## src/rtl/arb_mux_sched.sv

```systemverilog
// ============================================================================
// Module   : arb_mux_sched
// Purpose  : 4-lane round-robin arbiter and mux into a single registered
//            output slot with valid/ready handshake.
// Optional : ARB_MUX_ID_CHECK_EN enables dropping of words whose ID field
//            does not match their lane, counted in err_count.
// Revision : 1.0  initial release
// ============================================================================
`default_nettype none

module arb_mux_sched #(
  parameter int DATA_W = 12,
  parameter int ERR_W  = 8
) (
  input  logic              clk,
  input  logic              reset,
  input  logic [3:0]        in_valid,
  input  logic [DATA_W-1:0] data_in0,
  input  logic [DATA_W-1:0] data_in1,
  input  logic [DATA_W-1:0] data_in2,
  input  logic [DATA_W-1:0] data_in3,
  output logic [3:0]        in_ready,
  output logic [DATA_W-1:0] data_out,
  output logic              out_valid,
  input  logic              out_ready,
  output logic [1:0]        grant_id,
  output logic [ERR_W-1:0]  err_count
);

  logic [1:0]        last_grant;
  logic [1:0]        winner;
  logic [1:0]        idx;
  logic              found;
  logic              load_en;
  logic              transfer;
  logic              id_ok;
  logic [DATA_W-1:0] sel_data;

  assign load_en = !out_valid || out_ready;

  // Rotating search: offset 4 wraps back to last_grant itself, so the lane
  // granted last has the lowest priority next time.
  always_comb begin
    found  = 1'b0;
    winner = last_grant;
    idx    = last_grant;
    for (int k = 1; k <= 4; k++) begin
      idx = last_grant + 2'(k);
      if (!found && in_valid[idx]) begin
        found  = 1'b1;
        winner = idx;
      end
    end
  end

  always_comb begin
    in_ready = 4'b0000;
    if (!reset && load_en && found) begin
      in_ready[winner] = 1'b1;
    end
  end

  assign transfer = !reset && load_en && found;

  always_comb begin
    case (winner)
      2'd0:    sel_data = data_in0;
      2'd1:    sel_data = data_in1;
      2'd2:    sel_data = data_in2;
      default: sel_data = data_in3;
    endcase
  end

`ifdef ARB_MUX_ID_CHECK_EN
  assign id_ok = (sel_data[DATA_W-1 -: 2] == winner);

  always_ff @(posedge clk) begin
    if (reset) begin
      err_count <= '0;
    end else if (transfer && !id_ok && (err_count != {ERR_W{1'b1}})) begin
      err_count <= err_count + 1'b1;
    end
  end
`else
  assign id_ok     = 1'b1;
  assign err_count = '0;
`endif

  // A dropped word still consumes its lane and advances the pointer, but
  // the slot behaves as if no new word arrived.
  always_ff @(posedge clk) begin
    if (reset) begin
      data_out   <= '0;
      out_valid  <= 1'b0;
      grant_id   <= 2'd0;
      last_grant <= 2'd3;
    end else if (transfer) begin
      last_grant <= winner;
      if (id_ok) begin
        data_out  <= sel_data;
        grant_id  <= winner;
        out_valid <= 1'b1;
      end else if (out_ready) begin
        out_valid <= 1'b0;
      end
    end else if (out_ready) begin
      out_valid <= 1'b0;
    end
  end

endmodule

`default_nettype wire
```

## config.mk

```make
export PLATFORM = asap7
export DESIGN_NAME = arb_mux_sched
export DESIGN_NICKNAME = d
export VERILOG_FILES = /design/src/rtl/arb_mux_sched.sv
export SDC_FILE = /design/constraint.sdc
export NUM_CORES = 1
export LEC_CHECK = 0
export ABC_AREA = 1
export BUFFER_PORTS_ARGS = -buffer_cell BUFx3_ASAP7_75t_R
export CAP_MARGIN = 25
export CORE_MARGIN = 2.5
export CORE_UTILIZATION = 45
export CORNER = WC
export CTS_BUF_LIST = BUFx8_ASAP7_75t_R
export DETAILED_ROUTE_END_ITERATION = 10
export PLACE_DENSITY = 0.76
export SLEW_MARGIN = 25
export SYNTH_ARGS = -nofsm -noshare
export SYNTH_HDL_FRONTEND = slang
export SYNTH_SLANG_ARGS = --single-unit
```

## constraint.sdc

```tcl
# times in ps, capacitances in fF
create_clock -name clk -period 510 [get_ports clk]
set_input_delay 51 -clock clk [delete_from_list [all_inputs] [get_ports clk]]
set_output_delay 51 -clock clk [all_outputs]
set_load 2 [all_outputs]
```

[After elaboration in Yosys (flattened, before gate mapping)]
Index checks and enable logic that the tools add are counted.
Word-level totals
  bits in registers: 17
  input bits: 55
  output and inout port bits: 27
  word-level logic and storage cells: 51
Operators by class
  add/subtract/negate cells: 3
  magnitude comparators: 6
  eq/ne operators: 2
  muxes and demuxes: 22
  reduce and logical (&&, ||, !) cells: 14
Operators with widths (number)
  12-bit one-hot mux with 3 select lines: 1
  2-bit by 3-bit < comparator with 1-bit output (second input constant): 5
  1-bit 2-to-1 mux: 11
  1-bit binary-select mux with 2-bit select: 4
  2-bit 2-to-1 mux: 4
  1-bit logical AND: 6
  1-bit zero test: 5
  2-bit adder (second input constant): 2
  4-bit 2-to-1 mux: 1
  2-bit by 1-bit adder with 2-bit output (second input constant): 1
  1-bit demux with 2-bit select: 1
  2-bit by 1-bit equality test with 1-bit output (second input constant): 1
  2-bit equality test (second input constant): 1
  2-bit by 1-bit >= comparator with 1-bit output (second input constant): 1
  2-bit zero test: 1
  2-bit nonzero test: 1
  1-bit logical OR: 1

[Logic depth before layout (Yosys ltp)]
  depth after elaboration: 18
  mapped depth: 14
  mapped depth without buffers: 12

[Worst setup path after synthesis]
Ideal clock, no wire load.
  path type: register to output
  from: register last_grant[0]
  to: output in_ready[1]
  arrival time: 461.1 ps
  data required time: 459.0 ps
  slack: -2.1 ps
  stages on the path, launching flop included: 11
  cells stage by stage: DFFHQNx1 NAND2x1 INVx1 NOR2x1 NOR2x1 NOR2x2 AOI21x1 NOR2x2 BUFx6f NOR2x1 AND2x2
Between the ends
  longest elaborated chain between the ends: 18
Ends and longest elaborated chain
  start, declared: line 30  | logic [1:0] last_grant;
  start signal, assigned: line 98  | last_grant <= winner;
  2-bit by 1-bit adder with 2-bit output: line 48  | idx = last_grant + 2'(k);
  1-bit binary-select mux with 2-bit select: line 49  | if (!found && in_valid[idx]) begin
  1-bit 2-to-1 mux (implied by the code): line 49
  1-bit 2-to-1 mux: line 49
  1-bit zero test: line 49
  1-bit logical AND: line 49
  1-bit 2-to-1 mux: line 49
  1-bit zero test: line 49
  (+2 left out)
  1-bit zero test: line 49
  1-bit logical AND: line 49
  2-bit 2-to-1 mux: line 49
  2-bit by 3-bit < comparator with 1-bit output (implied by the code) or 2-bit by 1-bit >= comparator with 1-bit output (tied branches): line 59  | in_ready[winner] = 1'b1;
  1-bit logical AND (implied by the code): line 59
  1-bit 2-to-1 mux (implied by the code): line 59
  1-bit demux with 2-bit select: line 59
  4-bit 2-to-1 mux (*): line 58  | if (!reset && load_en && found) begin
  end, declared: line 22  | output logic [3:0] in_ready,
Every way passes the cells marked *; elsewhere a longest branch is shown, timed or not. The select of a mux whose other input is x is not followed.

[Worst setup path in the final report]
  from: register last_grant[0]
  to: register data_out[8]
Between the ends
  longest elaborated chain between the ends: 15
Ends and longest elaborated chain
  2-bit by 1-bit adder with 2-bit output: line 48
  1-bit binary-select mux with 2-bit select: line 49
  1-bit 2-to-1 mux (implied by the code): line 49
  1-bit 2-to-1 mux: line 49
  1-bit zero test: line 49
  1-bit logical AND: line 49
  1-bit 2-to-1 mux: line 49
  1-bit zero test: line 49
  1-bit logical AND: line 49
  1-bit 2-to-1 mux: line 49
  1-bit zero test: line 49
  1-bit logical AND: line 49
  2-bit 2-to-1 mux: line 49
  2-bit equality test (tied with other cells): line 66  | case (winner)
  12-bit one-hot mux with 3 select lines: line 66
  end signal, assigned: line 100  | data_out <= sel_data;
  end, declared: line 23  | output logic [DATA_W-1:0] data_out,
Several ways; a longest one is shown, not always the timed one. The select of a mux whose other input is x is not followed.
A chain may end at the register's enable or synchronous reset.

==> out/results.tsv <==
metric	value	unit
run_status	complete, but fails checks	
failing_checks	negative setup slack	
area_delta_synth_final	42.76	%
crit_type	reg2reg	
worstSkewPairLatency	62	ps
dr.pass1.iters	4	
dp.final_hpwl	672.6	um
detail_route.vias_per_cell	5.848	
timing.final.ws_setup	-46.19	ps
synth.yosys.seq_area_share	16.08	%
postSynthAreaPerCell	0.1243	um2
finalClockSkew	1.945	ps
overall_via_count_from_detail_route	2462	
report.final.hold_viol_count	0	
cts_buffer_depth	2	
cts_tree	done	
per_cell_routed_wire_length	1.974	um
fmax	1798	MHz
cts.reportedPaths.clkPinSlew	21	ps
critical_path.startpoint_type	flop	
dieWidth	13.28	um
num-nets-final	419	
path_class_of_the_lowest_slack_min_delay_path	in2reg	
reg2reg_from	last_grant[0]	
max_slew.worst_pin.slew	113.2	ps
post_synth_most_frequent_cells	NAND3x1_ASAP7_75t_R (48), NAND2x1_ASAP7_75t_R (41), INVx1_ASAP7_75t_R (23), NOR2x1_ASAP7_75t_R (22), DFFHQNx1_ASAP7_75t_R (17)	
slew_violations	0	
fp.dieH	13.28	um
grt_pass1_vias	2426	
ant_nets	0	
core	64.27	um2
io_buffer_count	73	
share_of_final_layout_standard_cells_stronger_than_drive_strength_1	47.11	%
slew_headroom	64.61	%
ys.flop_type	DFFHQNx1_ASAP7_75t_R	
gp_congestion	0.5688	
critPathMaxFanout	10	
global_route.usage.total	5.424	%
synth_warnings	1	
die_area	176.3	um2
rsz_0062_raised_after_global_routing	true	
row_count	29	
post_synth_num_cell_types	29	
dr.first_iter.drc_count	54	
synth.top_cell.area_share	24.98	%
cap_viol_max_count	0	
route.detailed.drc	0	
syn_inst	248	
synthTopCellsByArea	NAND3x1_ASAP7_75t_R (25%), DFFHQNx1_ASAP7_75t_R (16%), NAND2x1_ASAP7_75t_R (12%)	
worst-r2r-cell-count	15	
grt_overflow	0	
cts.root.buffer_cell	BUFx8_ASAP7_75t_R	
hold_buffers	0	
ios	82	
postSynthRegisterBits	17	
fraction_of_registers_with_async_set_or_reset_after_synthesis	0	%
min_from	out_ready	
dp.cells	399	
grt_first_pass_wirelength	1256	um
setup_violations	16	
hold_path_depth	3	
post-synth-top-count-cell	NAND3x1_ASAP7_75t_R	
synthesis.area	30.82	um2
crit_required	568	ps
yosys.area.top_type	NAND3x1_ASAP7_75t_R	
clock_sink_count	17	
worstPathArrival	614	ps
post_layout_nonfiller_instances	421	
initial_utilization	47.96	%
minimum_clock_period_after_layout	556.2	ps
crit_path_end_kind	flop	
final.period_utilization	109.1	%
finalWirelength	831	um
filler_cell_count	299	
grt_max_degree	16	
antenna-diode-count	0	
critical_path.startpoint	last_grant[0]	
cts_made_buffers	3	
cts_htree_levels	1	
pre_cts_slack	-21.97	ps
## metrics by stage
step	util (%)	hold slack [ps]	TNS [ps]	cell area, um2
floorplan	-	79.38	0	31.16
global placement	61.93	95.70	-127.1	39.80
detailed placement	61.93	96.58	-229.3	39.80
CTS	66.67	35.17	-186.0	42.85
global route	68.47	38.04	-709.8	44.00
finish	68.47	35.24	-420.8	44.00
## logic make-up (layout without fill, tap and decap cells)
logic type	Yosys count	in the layout	synth area share [%]
AO/OA/AOI/OAI	44	44	16.23
other	1	8	0.1419
flip-flops	17	17	16.08
buffers and inverters	50	158	13.72
XOR/XNOR	2	2	1.135
AND/OR/NAND/NOR	134	134	52.70
## critical path: stages, from the launching register on
cell and delay (ps):
DFFHQNx2_ASAP7_75t_R 106, BUFx6f_ASAP7_75t_R 44, NAND2x2_ASAP7_75t_R 25, INVx2_ASAP7_75t_R 16
NOR2x2_ASAP7_75t_R 22, NAND2x2_ASAP7_75t_R 24, BUFx6f_ASAP7_75t_R 32, AOI211x1_ASAP7_75t_R 33
NOR2x2_ASAP7_75t_R 39, BUFx6f_ASAP7_75t_R 34, BUFx2_ASAP7_75t_R 33, BUFx12f_ASAP7_75t_R 34
NAND3x1_ASAP7_75t_R 35, NAND2x1_ASAP7_75t_R 22, OAI21x1_ASAP7_75t_R 30, NAND2x2_ASAP7_75t_R 15
## placed cells by master, fill, tap and decap left out, drive strengths merged
cell	count
AND3	1
TIELO	8
AOI211	1
BUF	131
NAND3	49
NAND2	51
AOI21	15
AOI22	1
AND2	6
OAI21	15
AOI221	1
DFFHQN	17
OA21	1
XOR2	1
OR3	1
INV	27
XNOR2	1
AO21	10
NOR2	26
## final timing paths
kind | end | slack (ps)
hold / removal | out_valid | 35
setup / recovery | data_out[8] | -46
setup reg to reg | data_out[8] | -46
hold reg to reg | grant_id[0] | 97
## what timing repair did
action	in CTS	in global routing
gates cloned	1	0
resized for setup	29	9
setup buffers	14	4
endpoints found under the setup margin	16	16
pin swaps	18	15
## cell type report
cell class / count / area [um2] / share of cell area (%)
multi-input combinational: 180 / 22.92 / 52.09
tie: 8 / 0.3499 / 0.7952
sequential: 17 / 4.972 / 11.30
tap: 58 / 1.691 / 3.844
inverter: 26 / 1.225 / 2.783
clock inverter: 1 / 0.04374 / 0.09940
clock buffer: 3 / 0.5249 / 1.193
timing repair buffer: 128 / 12.28 / 27.90
## state kept, by name, indices dropped and copies added, names as in the netlist
register and count:
data_out 12, out_valid 1, grant_id 2, last_grant 2
## routing by layer
metal  vias to the layer above  track usage [%]  wire [um]
M1                        1004                -          -
M6                           0                0          0
M5                           0            2.079         46
M4                          38            3.728        121
M7                           -                0          0
M3                         152            10.08        377
M2                        1268            10.69        285
Power is not shown: default switching activity piles up to over one toggle a cycle in this logic, so the estimate is an artifact.
